<file path="src/rtl/vga_pkg.sv">
// Shared definitions for the VGA scan controller.
//   - Default 640x480@60 Hz timing constants (H_*/V_* defaults, totals)
//   - 24-bit colour constants, including the eight colour-bar colours
//   - Layer-priority encoding used by the compositor
// Optional feature macro used by the top level: VGA_TEST_PATTERN_EN.
package vga_pkg;

    localparam int H_ACTIVE_DEF = 640;
    localparam int H_FP_DEF     = 16;
    localparam int H_SYNC_DEF   = 96;
    localparam int H_BP_DEF     = 48;
    localparam int H_TOTAL_DEF  = H_ACTIVE_DEF + H_FP_DEF + H_SYNC_DEF + H_BP_DEF;

    localparam int V_ACTIVE_DEF = 480;
    localparam int V_FP_DEF     = 10;
    localparam int V_SYNC_DEF   = 2;
    localparam int V_BP_DEF     = 33;
    localparam int V_TOTAL_DEF  = V_ACTIVE_DEF + V_FP_DEF + V_SYNC_DEF + V_BP_DEF;

    localparam int CNT_W = 10;

    typedef logic [23:0] rgb_t;

    localparam rgb_t COL_BLACK   = 24'h000000;
    localparam rgb_t COL_WHITE   = 24'hFFFFFF;
    localparam rgb_t COL_YELLOW  = 24'hFFFF00;
    localparam rgb_t COL_CYAN    = 24'h00FFFF;
    localparam rgb_t COL_GREEN   = 24'h00FF00;
    localparam rgb_t COL_MAGENTA = 24'hFF00FF;
    localparam rgb_t COL_RED     = 24'hFF0000;
    localparam rgb_t COL_BLUE    = 24'h0000FF;

    // Which layer wins the composite for one pixel.
    typedef enum logic [1:0] {
        LAYER_BG   = 2'd0,
        LAYER_PIPE = 2'd1,
        LAYER_BIRD = 2'd2
    } layer_e;

    // Fixed priority: bird over pipe over (always opaque) background.
    function automatic layer_e pick_layer(input logic bird_v, input logic pipe_v);
        if (bird_v)      return LAYER_BIRD;
        else if (pipe_v) return LAYER_PIPE;
        else             return LAYER_BG;
    endfunction

    // Bar colours left to right.
    function automatic rgb_t bar_colour(input logic [2:0] idx);
        case (idx)
            3'd0:    return COL_WHITE;
            3'd1:    return COL_YELLOW;
            3'd2:    return COL_CYAN;
            3'd3:    return COL_GREEN;
            3'd4:    return COL_MAGENTA;
            3'd5:    return COL_RED;
            3'd6:    return COL_BLUE;
            default: return COL_BLACK;
        endcase
    endfunction

endpackage

</file>
<file path="src/rtl/vga_timing_counter.sv">
// Scan timing core: horizontal/vertical counters, raw (undelayed) syncs,
// video_active and the once-per-frame tick.
// Ports:
//   clk_i, rst_ni      pixel clock, async active-low reset
//   h_cnt_o, v_cnt_o   current column / row (registers)
//   video_active_o     counters inside the visible area (combinational from counters)
//   hsync_raw_o        low while h_cnt is in the hsync window
//   vsync_raw_o        low while v_cnt is in the vsync window
//   frame_tick_o       registered, high while counters read (0, V_ACTIVE)
module vga_timing_counter
    import vga_pkg::*;
#(
    parameter int H_ACTIVE = H_ACTIVE_DEF,
    parameter int H_FP     = H_FP_DEF,
    parameter int H_SYNC   = H_SYNC_DEF,
    parameter int H_BP     = H_BP_DEF,
    parameter int V_ACTIVE = V_ACTIVE_DEF,
    parameter int V_FP     = V_FP_DEF,
    parameter int V_SYNC   = V_SYNC_DEF,
    parameter int V_BP     = V_BP_DEF
) (
    input  logic             clk_i,
    input  logic             rst_ni,
    output logic [CNT_W-1:0] h_cnt_o,
    output logic [CNT_W-1:0] v_cnt_o,
    output logic             video_active_o,
    output logic             hsync_raw_o,
    output logic             vsync_raw_o,
    output logic             frame_tick_o
);

    localparam int H_TOTAL = H_ACTIVE + H_FP + H_SYNC + H_BP;
    localparam int V_TOTAL = V_ACTIVE + V_FP + V_SYNC + V_BP;

    localparam logic [CNT_W-1:0] H_LAST    = CNT_W'(H_TOTAL - 1);
    localparam logic [CNT_W-1:0] V_LAST    = CNT_W'(V_TOTAL - 1);
    localparam logic [CNT_W-1:0] H_VIS     = CNT_W'(H_ACTIVE);
    localparam logic [CNT_W-1:0] V_VIS     = CNT_W'(V_ACTIVE);
    localparam logic [CNT_W-1:0] HS_FIRST  = CNT_W'(H_ACTIVE + H_FP);
    localparam logic [CNT_W-1:0] HS_LAST   = CNT_W'(H_ACTIVE + H_FP + H_SYNC - 1);
    localparam logic [CNT_W-1:0] VS_FIRST  = CNT_W'(V_ACTIVE + V_FP);
    localparam logic [CNT_W-1:0] VS_LAST   = CNT_W'(V_ACTIVE + V_FP + V_SYNC - 1);
    localparam logic [CNT_W-1:0] TICK_LINE = CNT_W'(V_ACTIVE - 1);

    logic [CNT_W-1:0] h_q, h_d;
    logic [CNT_W-1:0] v_q, v_d;
    logic             tick_q, tick_d;
    logic             h_wrap;

    always_comb begin
        h_wrap = (h_q == H_LAST);
        h_d    = h_wrap ? '0 : h_q + CNT_W'(1);
        v_d    = v_q;
        if (h_wrap) begin
            v_d = (v_q == V_LAST) ? '0 : v_q + CNT_W'(1);
        end
        // Decoded one cycle early so the registered tick lines up with (0, V_ACTIVE).
        tick_d = h_wrap && (v_q == TICK_LINE);
    end

    always_ff @(posedge clk_i or negedge rst_ni) begin
        if (!rst_ni) begin
            h_q    <= '0;
            v_q    <= '0;
            tick_q <= 1'b0;
        end else begin
            h_q    <= h_d;
            v_q    <= v_d;
            tick_q <= tick_d;
        end
    end

    assign h_cnt_o        = h_q;
    assign v_cnt_o        = v_q;
    assign frame_tick_o   = tick_q;
    assign video_active_o = (h_q < H_VIS) && (v_q < V_VIS);
    assign hsync_raw_o    = !((h_q >= HS_FIRST) && (h_q <= HS_LAST));
    assign vsync_raw_o    = !((v_q >= VS_FIRST) && (v_q <= VS_LAST));

endmodule

</file>
<file path="src/rtl/vga_scan_ctrl.sv">
// VGA scan controller: 640x480@60 Hz timing, coordinate broadcast to the
// layer renderers, two-stage alignment pipeline and fixed-priority compositor.
// Ports:
//   clk, rst_n                      pixel clock, async active-low reset
//   current_pixel_column/_row       coordinates sent to renderers
//   video_active                    coordinates are in the visible area
//   frame_tick                      one-cycle pulse at (0, V_ACTIVE)
//   bird/pipe/bg_pixel(+_valid)     renderer outputs, one cycle after coordinates
//   test_mode                       colour-bar select (only with the macro)
//   vga_rgb, vga_hsync, vga_vsync   DAC/connector outputs, 2 clocks after coordinates
// Macro VGA_TEST_PATTERN_EN: when defined, test_mode=1 replaces the composite
// with eight vertical colour bars; when undefined test_mode is ignored.
module vga_scan_ctrl
    import vga_pkg::*;
#(
    parameter int H_ACTIVE = H_ACTIVE_DEF,
    parameter int H_FP     = H_FP_DEF,
    parameter int H_SYNC   = H_SYNC_DEF,
    parameter int H_BP     = H_BP_DEF,
    parameter int V_ACTIVE = V_ACTIVE_DEF,
    parameter int V_FP     = V_FP_DEF,
    parameter int V_SYNC   = V_SYNC_DEF,
    parameter int V_BP     = V_BP_DEF
) (
    input  logic             clk,
    input  logic             rst_n,
    output logic [CNT_W-1:0] current_pixel_column,
    output logic [CNT_W-1:0] current_pixel_row,
    output logic             video_active,
    output logic             frame_tick,
    input  logic [23:0]      bird_pixel,
    input  logic             bird_pixel_valid,
    input  logic [23:0]      pipe_pixel,
    input  logic             pipe_pixel_valid,
    input  logic [23:0]      bg_pixel,
    input  logic             test_mode,
    output logic [23:0]      vga_rgb,
    output logic             vga_hsync,
    output logic             vga_vsync
);

    logic hsync_raw, vsync_raw;

    vga_timing_counter #(
        .H_ACTIVE(H_ACTIVE), .H_FP(H_FP), .H_SYNC(H_SYNC), .H_BP(H_BP),
        .V_ACTIVE(V_ACTIVE), .V_FP(V_FP), .V_SYNC(V_SYNC), .V_BP(V_BP)
    ) u_timing (
        .clk_i          (clk),
        .rst_ni         (rst_n),
        .h_cnt_o        (current_pixel_column),
        .v_cnt_o        (current_pixel_row),
        .video_active_o (video_active),
        .hsync_raw_o    (hsync_raw),
        .vsync_raw_o    (vsync_raw),
        .frame_tick_o   (frame_tick)
    );

    // Stage 1: timing delayed to line up with the renderers' registered outputs.
    logic act1_q, hs1_q, vs1_q;
    // Stage 2: final outputs.
    rgb_t rgb_q, rgb_d, comp;
    logic hs2_q, vs2_q;
    layer_e layer;

`ifdef VGA_TEST_PATTERN_EN
    localparam int BAR_W = H_ACTIVE / 8;
    logic [CNT_W-1:0] col1_q;
    logic [2:0]       bar_idx;

    // Smallest k with col < k*BAR_W selects bar k-1; past the last edge is bar 7.
    always_comb begin
        bar_idx = 3'd7;
        for (int k = 7; k >= 1; k--) begin
            if (col1_q < CNT_W'(k * BAR_W)) bar_idx = 3'(k - 1);
        end
    end

    always_ff @(posedge clk or negedge rst_n) begin
        if (!rst_n) col1_q <= '0;
        else        col1_q <= current_pixel_column;
    end
`else
    logic unused_test_mode;
    assign unused_test_mode = test_mode;
`endif

    always_comb begin
        layer = pick_layer(bird_pixel_valid, pipe_pixel_valid);
        case (layer)
            LAYER_BIRD: comp = bird_pixel;
            LAYER_PIPE: comp = pipe_pixel;
            default:    comp = bg_pixel;
        endcase
`ifdef VGA_TEST_PATTERN_EN
        if (test_mode) comp = bar_colour(bar_idx);
`endif
        // Blanking always outputs black regardless of layer or pattern.
        rgb_d = act1_q ? comp : COL_BLACK;
    end

    always_ff @(posedge clk or negedge rst_n) begin
        if (!rst_n) begin
            act1_q <= 1'b0;
            hs1_q  <= 1'b1;
            vs1_q  <= 1'b1;
            rgb_q  <= COL_BLACK;
            hs2_q  <= 1'b1;
            vs2_q  <= 1'b1;
        end else begin
            act1_q <= video_active;
            hs1_q  <= hsync_raw;
            vs1_q  <= vsync_raw;
            rgb_q  <= rgb_d;
            hs2_q  <= hs1_q;
            vs2_q  <= vs1_q;
        end
    end

    assign vga_rgb   = rgb_q;
    assign vga_hsync = hs2_q;
    assign vga_vsync = vs2_q;

endmodule
</file>
<file path="config.mk">
export PLATFORM = ihp-sg13g2
export DESIGN_NAME = vga_scan_ctrl
export DESIGN_NICKNAME = d
export VERILOG_FILES = /design/src/rtl/vga_pkg.sv /design/src/rtl/vga_timing_counter.sv /design/src/rtl/vga_scan_ctrl.sv
export SDC_FILE = /design/constraint.sdc
export NUM_CORES = 1
export LEC_CHECK = 0
export ABC_CLOCK_PERIOD_IN_PS = 1300
export BUFFER_PORTS_ARGS = -buffer_cell sg13g2_buf_2
export CAP_MARGIN = 20
export CORE_AREA = 25 25 140 143
export DETAILED_ROUTE_END_ITERATION = 7
export DIE_AREA = 0 0 165 168
export GPL_TIMING_DRIVEN = 0
export PLACE_DENSITY = 0.67
export SLEW_MARGIN = 20
export SYNTH_ARGS = -nofsm -noshare
export SYNTH_HDL_FRONTEND = slang
export SYNTH_SLANG_ARGS = --single-unit
</file>
<file path="constraint.sdc">
create_clock -name clk -period 1.3 [get_ports clk]
set_clock_uncertainty 0.2 [all_clocks]
set_input_delay 0.13 -clock clk [delete_from_list [all_inputs] [get_ports clk]]
set_output_delay 0.13 -clock clk [all_outputs]
set_load 0.005 [all_outputs]
</file>
---- Word-level counts from Yosys, hierarchy flattened ----
Index checks and enable logic that the tools add are counted.
operators by class
  $add $sub $neg .......................... 2
  magnitude comparators ................... 6
  equal/unequal tests ..................... 5
  multiplexer cells ....................... 6
  reduce and logical (&&, ||, !) cells .... 6
operators by type and width
  cell                                                                                  number
  24-bit case mux with 2 select lines                                                   1
  24-bit 2-to-1 mux                                                                     1
  10-bit by 1-bit adder with 10-bit output, second input constant                       2
  10-bit equality test, second input constant                                           2
  10-bit 2-to-1 mux                                                                     2
  10-bit by 9-bit equality test with 1-bit output, second input constant                1
  10-bit greater-or-equal comparator, second input constant                             1
  10-bit by 9-bit greater-or-equal comparator with 1-bit output, second input constant  1
  10-bit less-or-equal comparator, second input constant                                1
  10-bit by 9-bit less-or-equal comparator with 1-bit output, second input constant     1
  10-bit less-than comparator, second input constant                                    1
  10-bit by 9-bit less-than comparator with 1-bit output, second input constant         1
  1-bit logical AND                                                                     4
  2-bit by 1-bit equality test with 1-bit output, second input constant                 1
  2-bit equality test, second input constant                                            1
  1-bit logical NOT                                                                     2
  2-bit 2-to-1 mux                                                                      1
  1-bit 2-to-1 mux                                                                      1
storage, ports and cells
  register bits after elaboration ......... 50
  input bits .............................. 77
  output and inout bits ................... 48
  logic and storage cells ................. 34

---- Longest topological paths before layout ----
Gate-level depths: netlist of run 1.
  word-level depth ........................ 5
  gate-level depth with buffers ........... 7
  gate-level depth less buffers ........... 5

---- By module ----
A second synthesis of run 1 with hierarchy kept.
unflattened totals
  cells, all modules ...................... 248
  area, all modules ....................... 4496.1 sq um
modules (own cells, without submodules)
  module              times used  cells each  area each (sq um)  sequential area each (sq um)
  vga_scan_ctrl       1           143         2601.8             1420.7
  vga_timing_counter  1           105         1894.2             1028.8

---- Least setup slack after synthesis of run 1 ----
OpenSTA, ideal clock, no wires.
  kind .................................... register to register
  start point ............................. register u_timing.h_q[0], in the netlist u_timing.h_cnt_o[0]
  end point ............................... register u_timing.v_q[7], in the netlist u_timing.v_cnt_o[7]
  arrival time ............................ 1.002 ns
  required time ........................... 0.977 ns
  setup slack ............................. -0.026 ns
  stages on the path, launching flop included .. 8
  buffers on the path ..................... 2
  period minus slack after synthesis ...... 1.326 ns
  cells stage by stage .................... dfrbpq_1 > and4_1 > and2_1 > buf_8 > and2_2 > buf_8 > nand4_1 > xnor2_1
on the way
  word-level cells in the longest chain between the ends .. 1
ends and longest elaborated chain
  item                    line                      RTL
  start, declared         vga_timing_counter.sv:45  logic [CNT_W-1:0] h_q, h_d;
  start signal, assigned  vga_timing_counter.sv:63  h_q <= '0;
  start signal, assigned  vga_timing_counter.sv:67  h_q <= h_d;
  10-bit equality test    vga_timing_counter.sv:51  h_wrap = (h_q == H_LAST);
  end signal, assigned    vga_timing_counter.sv:68  v_q <= v_d;
  end, declared           vga_timing_counter.sv:46  logic [CNT_W-1:0] v_q, v_d;
No other way between the ends.
A chain may end at the register's enable or synchronous reset.

---- Worst setup path after layout of run 1 ----
  start point ............................. register u_timing.h_q[2], in the netlist u_timing.h_cnt_o[2]
  end point ............................... register u_timing.h_q[9], in the netlist u_timing.h_cnt_o[9]
on the way
  word-level cells in the longest chain between the ends .. 2
  elaborated cells between the ends (all ways) .. 3
ends and longest elaborated chain
  item                                                                              line                                                RTL
  10-bit by 1-bit adder with 10-bit output or 10-bit equality test (tied branches)  vga_timing_counter.sv:52, vga_timing_counter.sv:51
  10-bit 2-to-1 mux *                                                               vga_timing_counter.sv:52                            h_d = h_wrap ? '0 : h_q + CNT_W'(1);
  named net u_timing.h_d[9]                                                         vga_timing_counter.sv:45
Mark *: on every way through the listed nets, which the timed path passes. The rest lies on a longest branch.

==> results.yml, run 1 <==
synthesis:
  yosys_warnings: 1
  synth_area_leaders: "dfrbpq_1, o21ai_1, nand2_1, a21oi_1, and2_1"
  synth_area_um2: 4510
  synth_top_area_share_pct: 54.3
  syn-instance-count: 272
  yosys.cell_types.count: 28
  yosys.area.top_type: "dfrbpq_1"
  ys_seq_area_share_pct: 54.3
  avgSynthCellArea_um2: 16.6
  synth-seq-cells: 50
  syn_nets: 349
setup_path:
  endpoint_kind: "flop"
  path_class: "reg2reg"
  worstPathMaxFanout: 5
  slowest_stage: "dfrbpq_2"
  cpPeakStageDelay_ps: 200
  required_ps: 1220
  startpoint_type: "flop"
  arrival_ps: 1220
  path_cells: "and4_1, and2_1, buf_8, buf_1, and4_1, mux2_1, nor2b_1"
  crit_top_cell: "and4_1"
sta:
  finalWorstSetupSlack_ps: 1.66
  final.min_clock_period_ps: 1300
  finalCritPeriodShare_pct: 99.9
  worst_slew_pin_slew_ps: 236
  hold_viol: 0
  drv_fanout: 0
  report.final.slew_viol_count: 0
  rsz0062_at_grt: "yes"
  max_freq_mhz: 770
  slew_headroom_pct: 90.6
  setup_viol: 0
global_route:
  grt_first_pass_wirelength_mm: 19.7
  grt-ovfl-total: 0
  grtUsagemetal4_pct: 0
  track_usage_pct: 6.50
  grt_max_degree: 9
  busiest_layer: "Metal2"
  grt_pass1_vias: 2692
  gr-usage-metal3_pct: 8.70
  grt_use_metal2_pct: 18.3
  antenna_found_initial: 0
detailed_routing:
  detail-route-antenna-nets: 0
  metal2_length_mm: 7.63
  wl_per_cell_um: 26.8
  drt_iter0_drc: 238
  viasPerCell: 5.50
  dr.pass1.iters: 4
  dr_wl_metal3_mm: 5.16
  via_count: 2783
  route.detailed.drc: 0
  wl_mm: 13.5
  metal4_length_um: 718
clock_network:
  htree_levels: 3
  cts_sinks: 50
  clk_latency_ps: 230
  clock_path_buffers: 2
  numCtsBuffers: 9
  cts.reportedPaths.clkPinSlew_ps: 50
  clockRootBuffer: "buf_4"
  cts_tree: "built"
layout:
  layout.nets: 579
  stdcell_count: 506
  n_antenna_cell: 0
  area_growth_pct: 56.3
  fin_area_um2: 7050
  drive_above_1_share_pct: 34.0
  post-route-util_pct: 54.4
floorplanning:
  nWellTaps: 0
  start_util_pct: 34.8
  fp.dieW_um: 165
  die_area_um2: 27700
  core_um2: 13000
  die_h_um: 168
  rows: 30
  ios: 125
placed_design:
  place_hpwl_mm: 9.88
  placed_cells: 420
  place.gp.congestion: 0.564
  io_buffers: 121
  dp_slack_ps: -153
  place_area_um2: 5810
power:
  clkPwrFrac_pct: 19.0
  power_frac_comb_pct: 12.1
  p_per_area_nw_per_um2: 437
  peakVddDrop_uv: 5400
  seqPwrFrac_pct: 68.9
  p_int_mw: 2.61
  cellLeakagePower_nw: 423
  p_sw_share_pct: 15.4
  p_sw_mw: 0.474
outcome:
  status: "finished, final reports clean"
job:
  cap_violations: 0
min_path:
  hold_path.class: "reg2reg"
## cells by family (layout without fill, tap and decap cells)
| family | Yosys count | in the layout | share of synthesized area, % |
|---|---|---|---|
| AND/OR/NAND/NOR | 123 | 123 | 24.1 |
| AO/OA/AOI/OAI | 64 | 64 | 13.2 |
| flip-flops | 50 | 50 | 54.3 |
| buffers and inverters | 22 | 256 | 4.10 |
| XOR/XNOR | 12 | 12 | 3.86 |
| multiplexers | 1 | 1 | 0.402 |
## synthesized netlist by cell type
master and number:
mux2_1 1, nand2_2 1, dfrbpq_1 50, xor2_1 3
and4_1 2, inv_1 6, nand2_1 38, and2_1 25
nand2b_1 3, a21o_1 2, a221oi_1 1, nand3_1 6
buf_8 2, a22oi_1 2, nor4_1 5, buf_1 12
nor4_2 1, or2_1 2, nand4_1 3, and2_2 1
xnor2_1 9, and3_1 2, a21oi_1 27, buf_2 2
nor3_1 4, o21ai_1 32, nor2b_1 25, nor2_1 5
## cell usage in the layout (no fill, tap or decap), types with 3 or more instances in the layout
| master | count |
|---|---|
| buf_4 | 11 |
| buf_8 | 5 |
| nand2_2 | 5 |
| o21ai_1 | 32 |
| dfrbpq_2 | 15 |
| xnor2_1 | 9 |
| dfrbpq_1 | 35 |
| dlygate4sd3_1 | 44 |
| inv_1 | 12 |
| nor3_1 | 3 |
| nor4_2 | 4 |
| buf_2 | 125 |
| nand3_1 | 6 |
| nor2_2 | 4 |
| xor2_1 | 3 |
| a21oi_1 | 27 |
| nand2_1 | 34 |
| nor2b_1 | 25 |
| nand4_1 | 3 |
| and2_1 | 25 |
| buf_1 | 59 |
## sequential cells by signal, summed over array words and instances (netlist names)
| name | cells |
|---|---|
| hs1_q | 1 |
| u_timing.frame_tick_o | 1 |
| vga_hsync | 1 |
| vga_vsync | 1 |
| u_timing.v_cnt_o | 10 |
| u_timing.h_cnt_o | 10 |
| vga_rgb | 24 |
| act1_q | 1 |
| vs1_q | 1 |
## what timing repair did
action / CTS / global route
setup buffers: 13 / 19
cloned: 0 / 0
resized for setup: 13 / 30
endpoints found under the hold margin: 25 / 2
pin swaps: 4 / 15
hold buffers: 42 / 2
endpoints found under the setup margin: 13 / 15
## metrics by stage
step | hold slack, ps | total power [mW] | TNS (ps)
final | 5.57 | 3.08 | 0
after global routing | 8.73 | 3.20 | -359
after CTS | 4.56 | 3.10 | -29.9
after detailed placement | -13.8 | 2.44 | -1170
after global placement | -15.7 | 2.42 | -235
after floorplan | -16.4 | 2.26 | 0
## worst max-delay path: cells and delay by family, from the launching register on
kind          cells  cell delay [ps]
simple gates      4              500
flops             1              200
buf+inv           2              140
mux               1              160
## final timing paths
check / from / to / slack, ps / cells after the start
min reg2reg: hs1_q$_DFF_PN1_ / vga_hsync$_DFF_PN1_ / 6 / 0
max in group asynchronous: rst_n / vga_rgb[16]$_DFF_PN0_ / 420 / 4
max reg2reg: u_timing.h_cnt_o[2]$_DFF_PN0_ / u_timing.h_cnt_o[9]$_DFF_PN0_ / 2 / 7
max: u_timing.h_cnt_o[2]$_DFF_PN0_ / u_timing.h_cnt_o[9]$_DFF_PN0_ / 2 / 7
min in group asynchronous: rst_n / u_timing.h_cnt_o[1]$_DFF_PN0_ / 120 / 3
min: hs1_q$_DFF_PN1_ / vga_hsync$_DFF_PN1_ / 6 / 0
## metal layers
layer / part of all wire, % / up-vias
Metal1: - / 1424
Metal2: 56 / 1237
Metal3: 38 / 115
Metal4: 5.3 / 7
Metal5: 0.24 / -
## power by group through the flow
| stage | clock network, mW | registers, mW | logic [mW] |
|---|---|---|---|
| 5_1_grt | 0.670 | 2.13 | 0.406 |
| 3_5_place_dp | 0 | 2.15 | 0.290 |
| 2_1_floorplan | 0 | 2.15 | 0.103 |
| 3_3_place_gp | 0 | 2.15 | 0.268 |
| 6_report | 0.586 | 2.12 | 0.372 |
| 4_1_cts | 0.614 | 2.12 | 0.366 |
## area by class of cell
type | count | area [um^2]
inverters | 6 | 32.7
clock buffers | 9 | 131
repair buffers | 221 | 2310
flip-flops and latches | 50 | 2480
clock inverters | 6 | 32.7
plain buffers | 14 | 120
multi-input cells | 200 | 1950
fillers | 729 | 5900
Note: power is estimated with default switching activity, not from simulation.
==> inputs of run 2 (changes only) <==
- CORE_AREA: 25 25 140 143 -> 20 20 135 138
- DIE_AREA: 0 0 165 168 -> 0 0 155 158
==> run 2 against run 1 <==
  * Combinational power increased by 3%
  * Hold slack lost 3.1 ps
  * Non-clock buffer count up 12
  * Critical path type unchanged
==> results.yml, run 2 (synthesis results as in run 1) <==
floorplanning:
  ios: 125
  start_util_pct: 34.7
  rows: 30
  nWellTaps: 0
  die_area_um2: 24500
  fp.dieW_um: 155
  core_um2: 13000
  die_h_um: 158
setup_path:
  endpoint_kind: "flop"
  worstPathMaxFanout: 7
  crit_family: "simple AND/OR/NAND/NOR gates"
  path_class: "reg2reg"
  required_ps: 1210
  slowest_stage: "dfrbpq_2"
  startpoint_type: "flop"
  path_cells: "buf_8, buf_16, nor4_2, buf_1, nand2_2, a21o_1, o21ai_1"
  arrival_ps: 1180
  cpPeakStageDelay_ps: 190
  worst-path-buf-inv: 3
clock_network:
  cts_sinks: 50
  numCtsBuffers: 9
  cts.reportedPaths.clkPinSlew_ps: 50
  clock_path_buffers: 2
  htree_levels: 3
  clockRootBuffer: "buf_4"
  clk_latency_ps: 240
  cts_tree: "built"
power:
  seqPwrFrac_pct: 68.3
  cellLeakagePower_nw: 417
  power_frac_comb_pct: 12.3
  peakVddDrop_uv: 6870
  clkPwrFrac_pct: 19.4
  p_int_mw: 2.62
  p_per_area_nw_per_um2: 433
  p_sw_share_pct: 15.7
  p_sw_mw: 0.489
sta:
  finalWorstSetupSlack_ps: 29.2
  setup_viol: 0
  worst_slew_pin_slew_ps: 328
  max_freq_mhz: 787
  final.min_clock_period_ps: 1270
  drv_fanout: 0
  hold_viol: 0
  report.final.slew_viol_count: 0
  finalCritPeriodShare_pct: 97.8
  slew_headroom_pct: 86.9
  rsz0062_at_grt: "yes"
layout:
  drive_above_1_share_pct: 30.9
  final_cell_mix: "buf_2, buf_1, dlygate4sd3_1"
  final_common_cell: "buf_2"
  largest_reg_flops: 24
  n_antenna_cell: 0
  area_growth_pct: 59.3
  fin_area_um2: 7190
  layout.nets: 591
detailed_routing:
  wl_per_cell_um: 25.1
  via_count: 2798
  dr.pass1.iters: 4
  wl_mm: 13.0
  metal2_length_mm: 7.37
  drt_iter0_drc: 178
  route.detailed.drc: 0
  detail-route-antenna-nets: 0
  dr_wl_metal3_mm: 5.02
  viasPerCell: 5.40
  metal4_length_um: 613
placed_design:
  place_hpwl_mm: 9.13
  io_buffers: 121
  dp_slack_ps: -148
  place.gp.congestion: 0.595
  place_area_um2: 5790
min_path:
  hold_path.class: "in2reg"
global_route:
  grt-ovfl-total: 0
  grt_pass1_vias: 2765
  antenna_found_initial: 0
  track_usage_pct: 7.05
  grt_first_pass_wirelength_mm: 18.9
  grt_max_degree: 9
outcome:
  status: "finished, final reports clean"
job:
  cap_violations: 0
run 2: cell types whose count changed in the layout (fill, tap and decap cells not counted), sizes merged:
cell	delta
dlygate4sd3	+8
buf	+4
run 2: final timing paths:
check / cells past startpoint / slack [ps] / start / endpoint
max in group asynchronous: 4 / 340 / rst_n / vga_rgb[14]$_DFF_PN0_
max reg2reg: 7 / 30 / u_timing.h_cnt_o[5]$_DFF_PN0_ / u_timing.v_cnt_o[9]$_DFFE_PN0P_
min reg2reg: 1 / 90 / u_timing.h_cnt_o[3]$_DFF_PN0_ / u_timing.h_cnt_o[3]$_DFF_PN0_
max: 7 / 30 / u_timing.h_cnt_o[5]$_DFF_PN0_ / u_timing.v_cnt_o[9]$_DFFE_PN0P_
min: 4 / 3 / pipe_pixel[23] / vga_rgb[23]$_DFF_PN0_
min in group asynchronous: 2 / 30 / rst_n / u_timing.v_cnt_o[6]$_DFFE_PN0P_
run 2: power groups by stage:
stage          Sequential, mW  Combinational (mW)  Clock (mW)
2_1_floorplan            2.15               0.103           0
3_3_place_gp             2.15               0.265           0
3_5_place_dp             2.15               0.285           0
4_1_cts                  2.12               0.380       0.632
5_1_grt                  2.12               0.414       0.688
6_report                 2.12               0.382       0.603
run 2: metal layers:
metal / part of all wire [%] / GRT usage [%] / vias to the layer above
Metal3: 39 / 9.59 / 97
Metal4: 4.7 / 0.388 / 0
Metal5: 0 / 0 / -
Metal2: 57 / 19.7 / 1256
Metal1: - / - / 1445
run 2: metrics by stage:
stage	std cells	utilization (%)	TNS [ps]	total power [mW]	hold WS, ps
2_1_floorplan	272	-	0	2.26	-16.4
4_1_cts	499	53.4	-26.7	3.13	0.176
5_1_grt	518	55.2	-240	3.23	4.68
3_5_place_dp	418	44.5	-912	2.43	-15.8
6_report	518	55.2	0	3.11	2.50
3_3_place_gp	393	43.1	-186	2.42	-15.1
run 2: worst reg2reg max path: cells and delay by family (launching register included):
kind,cells,stage delay (ps)
compound gates,2,230
buf+inv,3,260
flops,1,190
simple gates,2,270
run 2: repair_timing:
action,CTS,global route
setup buffers,14,23
resized for setup,12,16
pin swaps,5,10
cloned,0,0
setup endpoints to repair,13,16
endpoints found under the hold margin,26,0
hold buffers,52,0
run 2: final cells by class:
cell class,count,area [um^2]
fill,738,5820
timing repair buffer,232,2470
sequential,50,2470
multi-input combinational,200,1900
buffer,15,143
clock buffer,9,131
clock inverter,6,32.7
inverter,6,32.7
==> inputs of run 3 (changes only) <==
--- a/config.mk
+++ b/config.mk
@@ -10,4 +10,5 @@
 export CAP_MARGIN = 20
 export CORE_AREA = 20 20 135 138
+export CTS_BUF_LIST = sg13g2_buf_8
 export DETAILED_ROUTE_END_ITERATION = 7
 export DIE_AREA = 0 0 155 158
==> constraint.sdc (replaced) <==
create_clock -name clk -period 1.3 [get_ports clk]
set_clock_uncertainty 0.2 [all_clocks]
set_input_delay 0.13 -clock clk [delete_from_list [all_inputs] [get_ports clk]]
set_output_delay 0.13 -clock clk [all_outputs]
set_load 0.01 [all_outputs]
==> run 3 against run 2 <==
  * Via count fell by 12%
  * Die area did not move
  * Sequential cell count did not move
  * Clock power rose by 48%
  * Global-route usage fell by 0.84 points
  * Final cell count fell by 11%
  * Highest routed layer unchanged
  * Sequential share of layout area rose by 4.0 points
  * Critical path depth fell by 1
  * First-iteration DRC count fell by 42%
==> results.yml, run 3 (synthesis results as in run 1) <==
global_route:
  grt_max_degree: 9
  grt-ovfl-total: 0
  grt_first_pass_wirelength_mm: 16.6
  track_usage_pct: 6.21
  grt_pass1_vias: 2546
  antenna_found_initial: 0
floorplanning:
  die_h_um: 158
  start_util_pct: 34.7
  rows: 30
  fp.dieW_um: 155
  core_um2: 13000
  ios: 125
  die_area_um2: 24500
  nWellTaps: 0
layout:
  area_growth_pct: 42.6
  post-route-util_pct: 49.4
  drive_above_1_share_pct: 33.8
  stdcell_count: 459
  n_antenna_cell: 0
  layout.nets: 532
  final_cell_mix: "buf_2, buf_1, dfrbpq_1"
  largest_reg_flops: 24
  final_common_cell: "buf_2"
placed_design:
  io_buffers: 121
  place_hpwl_mm: 9.30
  place.gp.congestion: 0.606
  placed_cells: 419
  dp_slack_ps: -131
clock_network:
  clk_latency_ps: 170
  htree_levels: 3
  cts_tree: "built"
  cts.reportedPaths.clkPinSlew_ps: 30
  clock_path_buffers: 2
  cts_sinks: 50
  clockRootBuffer: "buf_8"
  numCtsBuffers: 9
detailed_routing:
  wl_mm: 11.5
  drt_iter0_drc: 103
  wl_per_cell_um: 25.0
  viasPerCell: 5.38
  route.detailed.drc: 0
  dr.pass1.iters: 4
  detail-route-antenna-nets: 0
  via_count: 2470
sta:
  worst_slew_pin_slew_ps: 353
  finalWorstSetupSlack_ps: 18.9
  final.min_clock_period_ps: 1280
  max_freq_mhz: 781
  finalCritPeriodShare_pct: 98.5
  slew_headroom_pct: 85.9
  report.final.slew_viol_count: 0
  fin_tns_setup_ps: 0
  setup_viol: 0
  hold_viol: 0
  rsz0062_at_grt: "yes"
  drv_fanout: 0
setup_path:
  slowest_stage: "dfrbpq_2"
  path_class: "reg2reg"
  crit_family: "simple AND/OR/NAND/NOR gates"
  required_ps: 1150
  crit_start: "u_timing.h_cnt_o[1]$_DFF_PN0_"
  worst-path-buf-inv: 1
  arrival_ps: 1130
  worstPathMaxFanout: 6
  endpoint_kind: "flop"
  r2r-start: "u_timing.h_cnt_o[1]$_DFF_PN0_"
  cpPeakStageDelay_ps: 200
  startpoint_type: "flop"
  path_cells: "and4_1, and2_1, buf_8, and2_2, nand4_1, xnor2_1"
power:
  cellLeakagePower_nw: 448
  power.total_mw: 3.35
  p_per_area_nw_per_um2: 520
  peakVddDrop_uv: 5450
job:
  cap_violations: 0
min_path:
  hold_path.class: "in2reg"
  hp-start: "bird_pixel[0]"
outcome:
  status: "finished, final reports clean"
-- run 3: cell types whose count changed in the layout (fill, tap and decap cells not counted), moves of 2 or more --
cell,change
dlygate4sd3_1,-38
buf_1,-17
buf_4,-9
buf_8,+8
buf_2,-2
-- run 3: timing repair --
action / in CTS / in global routing
endpoints found under the hold margin: 14 / 0
pin swaps: 5 / 13
hold buffers: 14 / 0
cloned: 0 / 0
resized for setup: 11 / 13
endpoints found under the setup margin: 13 / 14
setup buffers: 7 / 7
-- run 3: power breakdown --
| group | total (mW) | switching (mW) | internal, mW |
|---|---|---|---|
| clock network | 0.895 | 0.372 | 0.523 |
| logic | 0.319 | 0.145 | 0.174 |
| registers | 2.13 | 0.00929 | 2.12 |
-- run 3: area by class of cell --
class	count	area (um^2)
Fill cell	793	6580
Sequential cell	50	2470
Multi-Input combinational cell	200	1900
Timing Repair Buffer	174	1670
Clock buffer	9	212
Buffer	14	120
Clock inverter	6	32.7
Inverter	6	32.7
-- run 3: worst paths after layout --
kind                                                        end  slack [ps]  cells past startpoint
worst max-delay path            u_timing.v_cnt_o[7]$_DFFE_PN0P_          20                      6
worst min-delay path                       vga_rgb[0]$_DFF_PN0_           4                      4
worst max register to register  u_timing.v_cnt_o[7]$_DFFE_PN0P_          20                      6
worst min register to register    u_timing.h_cnt_o[0]$_DFF_PN0_          80                      1
max in group asynchronous                 vga_rgb[14]$_DFF_PN0_         190                      5
min in group asynchronous                   vga_hsync$_DFF_PN1_          60                      2
-- run 3: routing by layer --
layer / share of wire, % / GRT usage (%) / routed length (um) / up-vias
Metal4: 0.99 / 0.0775 / 113 / 0
Metal2: 57 / 16.3 / 6500 / 1121
Metal5: 0 / 0 / 0 / -
Metal1: - / - / - / 1327
Metal3: 42 / 9.43 / 4840 / 22
-- run 3: per-stage QoR --
| step | instance area (um^2) | hold slack (ps) |
|---|---|---|
| 5_1_grt | 6430 | 7.46 |
| 3_3_place_gp | 5610 | -15.3 |
| 4_1_cts | 6370 | 0.365 |
| 2_1_floorplan | 4520 | -16.4 |
| 3_5_place_dp | 5800 | -11.7 |
| 6_report | 6430 | 3.62 |
-- run 3: worst min-delay path, stage by stage --
cell and delay [ps]:
buf_2 60, nand2_1 40, o21ai_1 50, and2_1 70
